`src/rtl/uart_frame_pkg.sv`:
```
// uart_frame_pkg: shared state encoding, line levels and frame sizing for the serial transmitter.
package uart_frame_pkg;
    typedef enum logic [1:0] {IDLE = 2'd0, START = 2'd1, DATA = 2'd2, STOP = 2'd3} tx_state_t;
    localparam logic START_BIT = 1'b0;
    localparam logic STOP_BIT  = 1'b1;
    localparam logic LINE_IDLE = 1'b1;
    function automatic int FRAME_BITS(input int data_w);
        return data_w + 2;
    endfunction
endpackage

```
`src/rtl/uart_bit_tick.sv`:
```
// uart_bit_tick: bit-period divider; tick marks the last clk of each bit period.
module uart_bit_tick #(
    parameter int CLKS_PER_BIT = 1
) (
    input  logic clk,
    input  logic reset_n,
    input  logic clear,
    output logic tick
);
    localparam int CW = CLKS_PER_BIT > 1 ? $clog2(CLKS_PER_BIT) : 1;
    if (CLKS_PER_BIT < 1) begin : g_bad_cpb
        $error("CLKS_PER_BIT must be at least 1");
    end
    logic [CW-1:0] cnt;
    assign tick = cnt == CW'(CLKS_PER_BIT - 1);
    always_ff @(posedge clk or negedge reset_n) begin
        if (!reset_n) cnt <= '0;
        else cnt <= (clear || tick) ? '0 : cnt + 1'b1;
    end
endmodule

```
`src/rtl/uart_frame_tx.sv`:
```
// uart_frame_tx: start/data/stop serializer fed through a one-deep holding register.
module uart_frame_tx
    import uart_frame_pkg::*;
#(
    parameter int DATA_W       = 8,
    parameter int CLKS_PER_BIT = 1
) (
    input  logic              clk,
    input  logic              reset_n,
    input  logic [DATA_W-1:0] tx_data,
    input  logic              tx_valid,
    output logic              tx_ready,
    output logic              tx_serial,
    output logic              tx_busy,
    output logic              frame_done
);
    localparam int BW = $clog2(DATA_W) + 1;
    tx_state_t         state, state_n;
    logic [DATA_W-1:0] hold, shift, shift_n;
    logic [BW-1:0]     bit_idx, bit_idx_n;
    logic              hold_full, tick, accept, drain;
    assign tx_ready   = !hold_full;
    assign accept     = tx_valid && !hold_full;
    assign frame_done = (state == STOP) && tick;
    // a queued byte leaves the holding register from IDLE, or straight from the end of STOP
    assign drain      = hold_full && (state == IDLE || frame_done);
    uart_bit_tick #(.CLKS_PER_BIT(CLKS_PER_BIT)) u_tick (
        .clk    (clk),
        .reset_n(reset_n),
        .clear  (drain && state == IDLE),
        .tick   (tick)
    );
    always_comb begin
        state_n   = state;
        shift_n   = shift;
        bit_idx_n = bit_idx;
        if (drain) begin
            state_n = START;
            shift_n = hold;
        end else if (tick) begin
            case (state)
                START: begin
                    state_n   = DATA;
                    bit_idx_n = '0;
                end
                DATA: begin
                    shift_n   = shift >> 1;
                    bit_idx_n = bit_idx + 1'b1;
                    state_n   = bit_idx == BW'(DATA_W - 1) ? STOP : DATA;
                end
                STOP:    state_n = IDLE;
                default: state_n = state;
            endcase
        end
    end
    always_ff @(posedge clk or negedge reset_n) begin
        if (!reset_n) begin
            state     <= IDLE;
            shift     <= '0;
            bit_idx   <= '0;
            hold      <= '0;
            hold_full <= 1'b0;
            tx_serial <= LINE_IDLE;
            tx_busy   <= 1'b0;
        end else begin
            state     <= state_n;
            shift     <= shift_n;
            bit_idx   <= bit_idx_n;
            tx_busy   <= state_n != IDLE;
            tx_serial <= state_n == START ? START_BIT :
                         state_n == DATA  ? shift_n[0] :
                         state_n == STOP  ? STOP_BIT : LINE_IDLE;
            if (accept) begin
                hold      <= tx_data;
                hold_full <= 1'b1;
            end else if (drain) begin
                hold_full <= 1'b0;
            end
        end
    end
endmodule

```
`config.mk`:
```
export PLATFORM = ihp-sg13g2
export DESIGN_NAME = uart_frame_tx
export DESIGN_NICKNAME = d
export VERILOG_FILES = /design/src/rtl/uart_frame_pkg.sv /design/src/rtl/uart_bit_tick.sv /design/src/rtl/uart_frame_tx.sv
export SDC_FILE = /design/constraint.sdc
export NUM_CORES = 1
export LEC_CHECK = 0
export ABC_CLOCK_PERIOD_IN_PS = 1800
export BUFFER_PORTS_ARGS = -buffer_cell sg13g2_buf_2
export CAP_MARGIN = 20
export CORE_ASPECT_RATIO = 1.4
export CORE_MARGIN = 20
export CORE_UTILIZATION = 40
export DETAILED_ROUTE_END_ITERATION = 16
export GPL_TIMING_DRIVEN = 0
export SETUP_SLACK_MARGIN = 0.15
export SYNTH_ARGS = -nofsm -noshare
export SYNTH_HDL_FRONTEND = slang
export SYNTH_SLANG_ARGS = --single-unit
export TNS_END_PERCENT = 20
```
`constraint.sdc`:
```
create_clock -name clk -period 1.8 [get_ports clk]
set_clock_uncertainty 0.05 [all_clocks]
set_input_delay 0.54 -clock clk [delete_from_list [all_inputs] [get_ports clk]]
set_output_delay 0.54 -clock clk [all_outputs]
set_load 0.02 [all_outputs]
```
==> reports/qor.yml, run 1 <==
finish:
  final_cell_count_no_fill: 163
  layout-drive-gt1-share_pct: 17.2
  final_nets: 173
  design_area_mm2: 0.00255
  diodes: 0
  syn2layout_area_growth_pct: 13.1
timing:
  relSlewSlack_pct: 90.6
  finalCriticalPeriod_ps: 1530
  period_share_pct: 85.2
  rsz0062_at_grt: "no"
  fmaxAchievable_mhz: 652
  final-setup-viol-count: 0
  slew_violations: 0
  hold_viol: 0
  drv_fanout: 0
  tightest_slew_ps: 235
  final.setup.tns_ps: 0
placed_design:
  place_area_mm2: 0.00247
  portBuffers: 14
  dp.cells: 155
  hpwl_mm: 2.92
  gp_congestion: 0.469
setup_path:
  critical_path_class: "flop to output pin"
  worst_path_most_repeated_cell: "buf_1"
  worstPathArrival_ps: 940
  max_stage_delay_ps: 250
  start_kind: "flop"
  reg2reg_slack_ps: 620
  rr_worst_depth: 7
  rr_endpoint: "shift[2]"
  endpoint: "tx_ready"
  path_cells: "buf_1 -> buf_1 -> inv_1 -> buf_2"
  endpoint_kind: "output pin"
  slowest_stage: "dfrbpq_1"
  reg2reg_from: "state[0]"
  crit_start: "hold_full"
  critPathRequiredTime_ps: 1210
  cp_max_fo: 8
synthesis:
  syn_avg_cell_area_um2: 17.4
  synthTopCellsByArea: "dfrbpq_1 (54%), mux2_1 (6.4%), nor2_1 (4.5%)"
  yosysTopAreaCell: "dfrbpq_1"
  synth_cell_types: 25
  syn_nets: 141
  ys.flop_type: "dfrbpq_1"
  synth.yosys.seq_area_share_pct: 54.2
  yosysWarningCount: 1
  ys_ff_latch: 25
  yosys-top-cells-count: "dfrbpq_1 (25), nor2_1 (14), a21oi_1 (10), nor3_1 (10), nand2_1 (9)"
  syn_area_mm2: 0.00226
  syn_inst: 130
  post-synth-top-count-cell: "dfrbpq_1"
  netlist.area_leader.share_pct: 54.2
global_routing:
  grt_max_degree: 9
  grt_pass1_wl_mm: 6.03
  antenna_found_initial: 0
  gr-total-overflow: 0
  track_usage_pct: 4.32
  grt_pass1_vias: 995
floorplan:
  io_pins: 15
  fp-row-count: 22
  coreArea_mm2: 0.00523
  taps: 0
  die_height_um: 129
  dieArea_mm2: 0.0133
  dieWidth_um: 104
  start_util_pct: 43.2
clock_network:
  cts_setup_buffers: 0
  clk_latency_ps: 200
  cts_buffer_depth: 2
  cts-root-buf: "buf_4"
  cts.sinks: 25
  numCtsBuffers: 5
  cts_hold_buf: 0
  cts_tree: "done"
  ctsResizeCount: 0
  clk_pin_slew_worst_paths_ps: 50
  htree_levels: 2
worst_hold_path:
  hold_path.class: "flop to flop"
detailed_routing:
  wl_metal4_um: 102
  dr_total_vias: 959
  wl_metal3_mm: 1.34
  post_drt_wl_per_cell_um: 23.1
  metal2_length_mm: 2.32
  ant_nets: 0
  maxUsedRoutingLayer: "Metal4"
  dr.pass1.iters: 4
  drtIter0Drc: 53
  finalWirelength_mm: 3.77
  drc: 0
  vias_per_cell: 5.88
run_status:
  status: "finished clean"
pwr:
  max-vdd-ir-drop_v: 0.00881
  p_switching_mw: 0.605
  power_leakage_nw: 177
  power.share.clock_pct: 10.9
  p_comb_share_pct: 32.8
  p_int_mw: 1.57
  swShare_pct: 27.7
  powerDensity_mw_per_mm2: 853
  p_seq_share_pct: 56.3
job:
  drv_cap: 0
[placed cells by master (no fill, tap or decap), types with 2 or more instances in the layout]
cell,instances
a21oi_1,10
inv_1,7
dfrbpq_1,25
nor2b_1,6
nor3_1,10
buf_1,12
nand3_1,5
nand2b_1,2
nand2_1,9
buf_4,6
o21ai_1,6
nor2_1,14
buf_2,18
mux2_1,8
a22oi_1,3
and2_1,3
nand3b_1,6
or2_1,6
[power by group through the flow]
stage	clock (mW)	sequential (mW)	combinational (mW)
after global placement	0	1.23	0.670
after global routing	0.261	1.25	0.794
after CTS	0.242	1.23	0.726
after detailed placement	0	1.24	0.722
after floorplan	0	1.21	0.538
final	0.237	1.23	0.715
[worst min-delay path by stage]
| stage | from | cells past startpoint | endpoint |
|---|---|---|---|
| after floorplan | shift[7] | 2 | shift[7] |
| after global placement | shift[7] | 2 | shift[7] |
| after detailed placement | shift[7] | 2 | shift[7] |
| after CTS | shift[7] | 2 | shift[7] |
| after global routing | shift[7] | 2 | shift[7] |
| final | shift[7] | 2 | shift[7] |
[area by class of cell]
cell class,instances,area [um^2]
Buffer,7,81.6
Clock buffer,5,72.6
Clock inverter,3,16.3
Fill cell,322,2670
Inverter,5,29.0
Multi-Input combinational cell,93,924
Sequential cell,25,1220
Timing Repair Buffer,25,207
[flip-flops by register name, summed over array words and instances (netlist names)]
register,flops
hold,8
hold_full,1
tx_busy,1
bit_idx,4
tx_serial,1
state,2
shift,8
[critical path: cells and delay by family, from the launching register on]
kind / cells / cell delay (ps)
flops: 1 / 250
buf+inv: 4 / 490
[per-stage QoR]
stage	total power, mW	setup slack [ps]	utilization (%)	hold WS (ps)
4_1_cts	2.20	256	48.9	243
3_3_place_gp	1.90	565	45.6	227
5_1_grt	2.31	171	48.9	274
3_5_place_dp	1.96	339	47.2	229
2_1_floorplan	1.75	700	-	212
6_report	2.18	266	48.9	246
[layer usage]
| metal | vias to the layer above | track usage (%) |
|---|---|---|
| Metal5 | - | 0 |
| Metal4 | 0 | 0.190 |
| Metal3 | 16 | 5.45 |
| Metal2 | 417 | 12.8 |
| Metal1 | 526 | - |
[logic make-up after synthesis]
logic type | Yosys count | synth area share [%]
and+or+nand+nor | 63 | 24.7
DFF | 25 | 54.2
AOI/OAI and AO/OA | 21 | 9.07
buffers and inverters | 12 | 4.90
muxes | 8 | 6.43
xor gates and xnor gates | 1 | 0.643
Power figures use the tool's default switching activity.
==> run 2: changes to the inputs <==
--- a/config.mk
+++ b/config.mk
@@ -8,11 +8,11 @@
 export ABC_CLOCK_PERIOD_IN_PS = 1800
 export BUFFER_PORTS_ARGS = -buffer_cell sg13g2_buf_2
 export CAP_MARGIN = 20
-export CORE_ASPECT_RATIO = 1.4
 export CORE_MARGIN = 20
-export CORE_UTILIZATION = 40
+export CORE_UTILIZATION = 50
 export DETAILED_ROUTE_END_ITERATION = 16
 export GPL_TIMING_DRIVEN = 0
+export PLACE_DENSITY = 0.72
 export SETUP_SLACK_MARGIN = 0.15
 export SYNTH_ARGS = -nofsm -noshare
 export SYNTH_HDL_FRONTEND = slang
==> reports/qor.yml, run 2 (same netlist as run 1, synthesis figures left out) <==
setup_path:
  start_kind: "flop"
  endpoint_kind: "output pin"
  reg2reg_from: "state[0]"
  cp_max_fo: 8  # unchanged
  crit_start: "hold_full"
  critPathRequiredTime_ps: 1210  # about the same
  worstPathArrival_ps: 930  # about the same
  critical_path_class: "flop to output pin"
finish:
  nFillCells: 238  # -26%
  final_cell_mix: "dfrbpq_1 (25), buf_2 (24), nor2_1 (14)"
  multi_input_area_um2: 924  # unchanged
  top_regs: "hold: 8 flops, shift: 8 flops, bit_idx: 4 flops"
  layout_commonest_cell: "dfrbpq_1"
  ff_latch_area_mm2: 0.00122  # unchanged
  final_nets: 174  # +0.58%
  syn2layout_area_growth_pct: 12.3
  diodes: 0  # unchanged
  layout-drive-gt1-share_pct: 17.7  # +0.51 points
timing:
  final-setup-viol-count: 0  # unchanged
  relSlewSlack_pct: 90.6  # about the same
  slew_violations: 0  # unchanged
  finalCriticalPeriod_ps: 1520  # -17.3 ps
  final.setup.tns_ps: 0  # unchanged
  tightest_slew_ps: 236  # +1.45 ps
  fmaxAchievable_mhz: 659  # +1.1%
  worst_slack_ps: 284  # +17.3 ps
  rsz0062_at_grt: "no"
  drv_fanout: 0  # unchanged
  period_share_pct: 84.2  # -0.96 points
  hold_viol: 0  # unchanged
floorplan:
  io_pins: 15  # unchanged
  dieWidth_um: 107  # +3.6%
  taps: 0  # unchanged
  start_util_pct: 52.7  # +9.5 points
  die_height_um: 107  # -17%
  dieArea_mm2: 0.0115  # -14%
  fp-row-count: 17  # -23%
  coreArea_mm2: 0.00429  # -18%
detailed_routing:
  metal2_length_mm: 2.11  # -9.0%
  finalWirelength_mm: 3.85  # +2.3%
  post_drt_wl_per_cell_um: 23.5  # +1.7%
  dr_total_vias: 992  # +3.4%
  dr.pass1.iters: 4  # unchanged
  drc: 0  # unchanged
  wl_metal3_mm: 1.53  # +14%
  drtIter0Drc: 67  # +26%
  wl_metal4_um: 209  # +100%
  vias_per_cell: 6.05  # +2.8%
  ant_nets: 0  # unchanged
pwr:
  max-vdd-ir-drop_v: 0.00444  # -50%
  power.share.clock_pct: 8.5  # -2.4 points
  swShare_pct: 28.4  # +0.64 points
  powerDensity_mw_per_mm2: 840  # -1.6%
  p_seq_share_pct: 57.4  # +1.1 points
  p_int_mw: 1.52  # -3.2%
  power_leakage_nw: 121  # -32%
  p_comb_share_pct: 34.0  # +1.2 points
  p_switching_mw: 0.604  # about the same
clock_network:
  cts.sinks: 25  # unchanged
  cts_tree: "done"
  clk_latency_ps: 200  # about the same
  numCtsBuffers: 5  # unchanged
  cts_hold_buf: 0  # unchanged
  htree_levels: 2  # unchanged
  clk_pin_slew_worst_paths_ps: 70  # +20 ps
  cts_buffer_depth: 2  # unchanged
  cts-root-buf: "buf_2"
placed_design:
  gp_congestion: 0.474  # +0.96%
  place_ws_ps: 432  # +92.8 ps
  portBuffers: 14  # unchanged
  hpwl_mm: 2.88  # -1.5%
job:
  drv_cap: 0  # unchanged
global_routing:
  antenna_found_initial: 0  # unchanged
  gr-total-overflow: 0  # unchanged
  grt_pass1_vias: 1014  # +1.9%
  track_usage_pct: 5.07  # +0.74 points
  grt_pass1_wl_mm: 6.21  # +3.0%
  grt_max_degree: 9  # unchanged
run_status:
  status: "finished clean"
worst_hold_path:
  hold_path.class: "flop to flop"
  min-delay-start: "shift[7]"
run 2: area by class of cell:
type / count / share of cell area, %
buffer: 7 / 3.22
clock buffer: 5 / 1.79
clock inverter: 3 / 0.644
inverter: 5 / 1.14
multi-input combinational: 93 / 36.4
sequential: 25 / 48.3
timing repair buffer: 26 / 8.51
run 2: per-stage QoR:
step	instance area (um^2)	total power [mW]	instances	util (%)	hold WS (ps)
2_1_floorplan	2260	1.75	130	-	212
3_3_place_gp	2390	1.90	144	55.6	225
3_5_place_dp	2470	1.97	156	57.7	230
4_1_cts	2530	2.14	164	59.1	251
5_1_grt	2540	2.26	164	59.2	290
6_report	2540	2.13	164	59.2	250
run 2: critical path, stage by stage, from the launching register on:
cell and delay, ps:
dfrbpq_1 280, buf_1 130, buf_2 150, inv_1 60
buf_2 100
run 2: power groups by stage:
| stage | logic, mW | registers [mW] | clock network, mW |
|---|---|---|---|
| after floorplan | 0.538 | 1.21 | 0 |
| after global routing | 0.804 | 1.25 | 0.207 |
| after detailed placement | 0.723 | 1.24 | 0 |
| after CTS | 0.727 | 1.23 | 0.183 |
| final | 0.725 | 1.22 | 0.182 |
| after global placement | 0.668 | 1.23 | 0 |
run 2: what timing repair did:
action                     CTS  global route
setup endpoints to repair    0             1
setup buffers                0             0
resized for setup            0             1
run 2: path summary, 6_finish.rpt:
check,to,slack [ps],cells past startpoint
min in group asynchronous,tx_serial,710,3
worst max-delay path,tx_ready,280,4
worst min register to register,shift[7],250,2
worst max register to register,shift[5],600,7
max in group asynchronous,hold[1],860,3
worst min-delay path,shift[7],250,2
run 2: per-layer routing:
metal	vias to the layer above	part of all wire, %	track usage, %
Metal3	37	40	7.32
Metal1	529	-	-
Metal2	426	55	13.4
Metal4	0	5.4	0.348
Metal5	-	0	0
==> run 3: changes to the inputs <==
--- a/config.mk
+++ b/config.mk
@@ -5,14 +5,14 @@
 export SDC_FILE = /design/constraint.sdc
 export NUM_CORES = 1
 export LEC_CHECK = 0
-export ABC_CLOCK_PERIOD_IN_PS = 1800
+export ABC_CLOCK_PERIOD_IN_PS = 1300
 export BUFFER_PORTS_ARGS = -buffer_cell sg13g2_buf_2
 export CAP_MARGIN = 20
 export CORE_MARGIN = 20
 export CORE_UTILIZATION = 50
 export DETAILED_ROUTE_END_ITERATION = 16
 export GPL_TIMING_DRIVEN = 0
-export PLACE_DENSITY = 0.72
+export PLACE_DENSITY = 0.75
 export SETUP_SLACK_MARGIN = 0.15
 export SYNTH_ARGS = -nofsm -noshare
 export SYNTH_HDL_FRONTEND = slang
==> constraint.sdc (replaced) <==
create_clock -name clk -period 1.3 [get_ports clk]
set_clock_uncertainty 0.05 [all_clocks]
set_input_delay 0.39 -clock clk [delete_from_list [all_inputs] [get_ports clk]]
set_output_delay 0.39 -clock clk [all_outputs]
set_load 0.02 [all_outputs]
==> reports/qor.yml, run 3 (same netlist as run 1, synthesis figures left out) <==
run_status:
  status: "finished clean"
global_routing:
  gr-total-overflow: 0  # unchanged
  grt_pass1_wl_mm: 6.52  # +5.0%
  grt_max_degree: 9  # unchanged
  track_usage_pct: 5.36  # +0.29 points
  antenna_found_initial: 0  # unchanged
  grt_pass1_vias: 1058  # +4.3%
pwr:
  p_switching_mw: 0.884  # +46%
  power.share.clock_pct: 7.9  # -0.6 points
  powerDensity_mw_per_mm2: 1160  # +38%
  swShare_pct: 28.0  # -0.35 points
  power_leakage_nw: 116  # -4.4%
  power_mw: 3.15  # +48%
  p_seq_share_pct: 53.6  # -3.8 points
  max-vdd-ir-drop_v: 0.00455  # +2.6%
  p_int_mw: 2.27  # +49%
  p_comb_share_pct: 38.6  # +4.6 points
timing:
  drv_fanout: 0  # unchanged
  whs_ps: 258  # +8.10 ps
  hold_viol: 0  # unchanged
  slew_violations: 0  # unchanged
  final.setup.tns_ps: 0  # unchanged
  relSlewSlack_pct: 89.7  # -0.87 points
  period_share_pct: 90.0
  finalCriticalPeriod_ps: 1170
  rsz0062_at_grt: "yes"
  final-setup-viol-count: 0  # unchanged
  fmaxAchievable_mhz: 855
  worst_slack_ps: 131  # -153 ps
  tightest_slew_ps: 258  # +21.9 ps
detailed_routing:
  wl_metal3_mm: 1.75  # +14%
  drtIter0Drc: 54  # -19%
  post_drt_wl_per_cell_um: 22.9  # -2.6%
  drc: 0  # unchanged
  dr.pass1.iters: 4  # unchanged
  vias_per_cell: 5.88  # -2.8%
  wl_metal4_um: 167  # -20%
  metal2_length_mm: 2.02  # -4.5%
  dr_total_vias: 1011  # +1.9%
  ant_nets: 0  # unchanged
  maxUsedRoutingLayer: "Metal4"
  finalWirelength_mm: 3.94  # +2.1%
setup_path:
  cp_max_fo: 2  # -6
  critPathRequiredTime_ps: 860  # -350 ps
  rr_endpoint: "tx_serial"
  rr_worst_depth: 8  # +1
  endpoint: "frame_done"
  reg2reg_from: "state[0]"
  worstPathArrival_ps: 730  # -200 ps
  reg2reg_slack_ps: 160  # -440 ps
  endpoint_kind: "output pin"
  start_kind: "flop"
  crit_start: "state[0]"
  critical_path_class: "flop to output pin"
finish:
  diodes: 0  # unchanged
  multi_input_area_um2: 931  # +0.79%
  syn2layout_area_growth_pct: 20.2
  design_area_mm2: 0.00272  # +7.1%
  ff_latch_area_mm2: 0.00123  # +0.30%
  nFillCells: 224  # -5.9%
  final_cell_count_no_fill: 172  # +4.9%
  final_core_util_pct: 63.4  # +4.2 points
  layout-drive-gt1-share_pct: 22.7  # +5.0 points
  top_regs: "hold: 8 flops, shift: 8 flops, bit_idx: 4 flops"
  final_cell_mix: "buf_2 (23), dfrbpq_1 (23), buf_1 (15)"
  final_nets: 182  # +4.6%
clock_network:
  cts.sinks: 25  # unchanged
  cts_buffer_depth: 2  # unchanged
  htree_levels: 2  # unchanged
  cts-root-buf: "buf_2"
  cts_hold_buf: 0  # unchanged
  clk_latency_ps: 210  # about the same
  numCtsBuffers: 5  # unchanged
  clk_pin_slew_worst_paths_ps: 80  # about the same
  cts_tree: "done"
worst_hold_path:
  hold_path.class: "flop to flop"
placed_design:
  gp_congestion: 0.492  # +3.8%
  hpwl_mm: 2.81  # -2.2%
  dp.cells: 156  # unchanged
  place_ws_ps: 52.8  # -379 ps
  place_area_mm2: 0.00247  # unchanged
  portBuffers: 14  # unchanged
floorplan:
  coreArea_mm2: 0.00429  # unchanged
  dieArea_mm2: 0.0115  # unchanged
  fp-row-count: 17  # unchanged
  taps: 0  # unchanged
  start_util_pct: 52.7  # unchanged
  die_height_um: 107  # unchanged
  dieWidth_um: 107  # unchanged
  io_pins: 15  # unchanged
job:
  drv_cap: 0  # unchanged
## run 3: cell count changes in the layout (fill, tap and decap cells not counted), sizes merged
cell	delta
buf	+8
## run 3: worst max-delay path, stage by stage, from the launching register on
cell	delay, ps
dfrbpq_2	210
buf_8	70
buf_16	60
and2_2	100
buf_8	80
## run 3: power by group through the flow
| stage | Sequential (mW) | Combinational [mW] | Clock, mW |
|---|---|---|---|
| final | 1.69 | 1.22 | 0.248 |
| after global routing | 1.72 | 1.33 | 0.284 |
| after CTS | 1.68 | 1.13 | 0.255 |
| after detailed placement | 1.72 | 0.995 | 0 |
| after global placement | 1.70 | 0.920 | 0 |
| after floorplan | 1.68 | 0.745 | 0 |
## run 3: worst min path at each step
stage                        start       end  slack [ps]  cells past startpoint
after floorplan           shift[7]  shift[7]         210                      2
after global placement    shift[7]  shift[7]         220                      2
after detailed placement  shift[7]  shift[7]         240                      2
after CTS                 shift[7]  shift[7]         260                      2
after global routing      shift[7]  shift[7]         270                      2
final                     shift[7]  shift[7]         260                      2
## run 3: layer usage
layer	track usage, %	vias to the layer above
Metal5	0	-
Metal4	0.131	0
Metal3	8.65	25
Metal2	13.2	443
Metal1	-	543
## run 3: cell type report
| type | count | share of cell area, % |
|---|---|---|
| buffer | 7 | 3.61 |
| clock buffer | 5 | 1.67 |
| clock inverter | 3 | 0.601 |
| inverter | 5 | 1.14 |
| multi-input combinational | 93 | 34.3 |
| sequential | 25 | 45.2 |
| timing repair buffer | 34 | 13.5 |
## run 3: repair_timing
| item | CTS | global route |
|---|---|---|
| pin swaps | 1 | 3 |
| setup buffers | 5 | 3 |
| setup endpoints to repair | 9 | 21 |
| gates resized for setup | 10 | 9 |
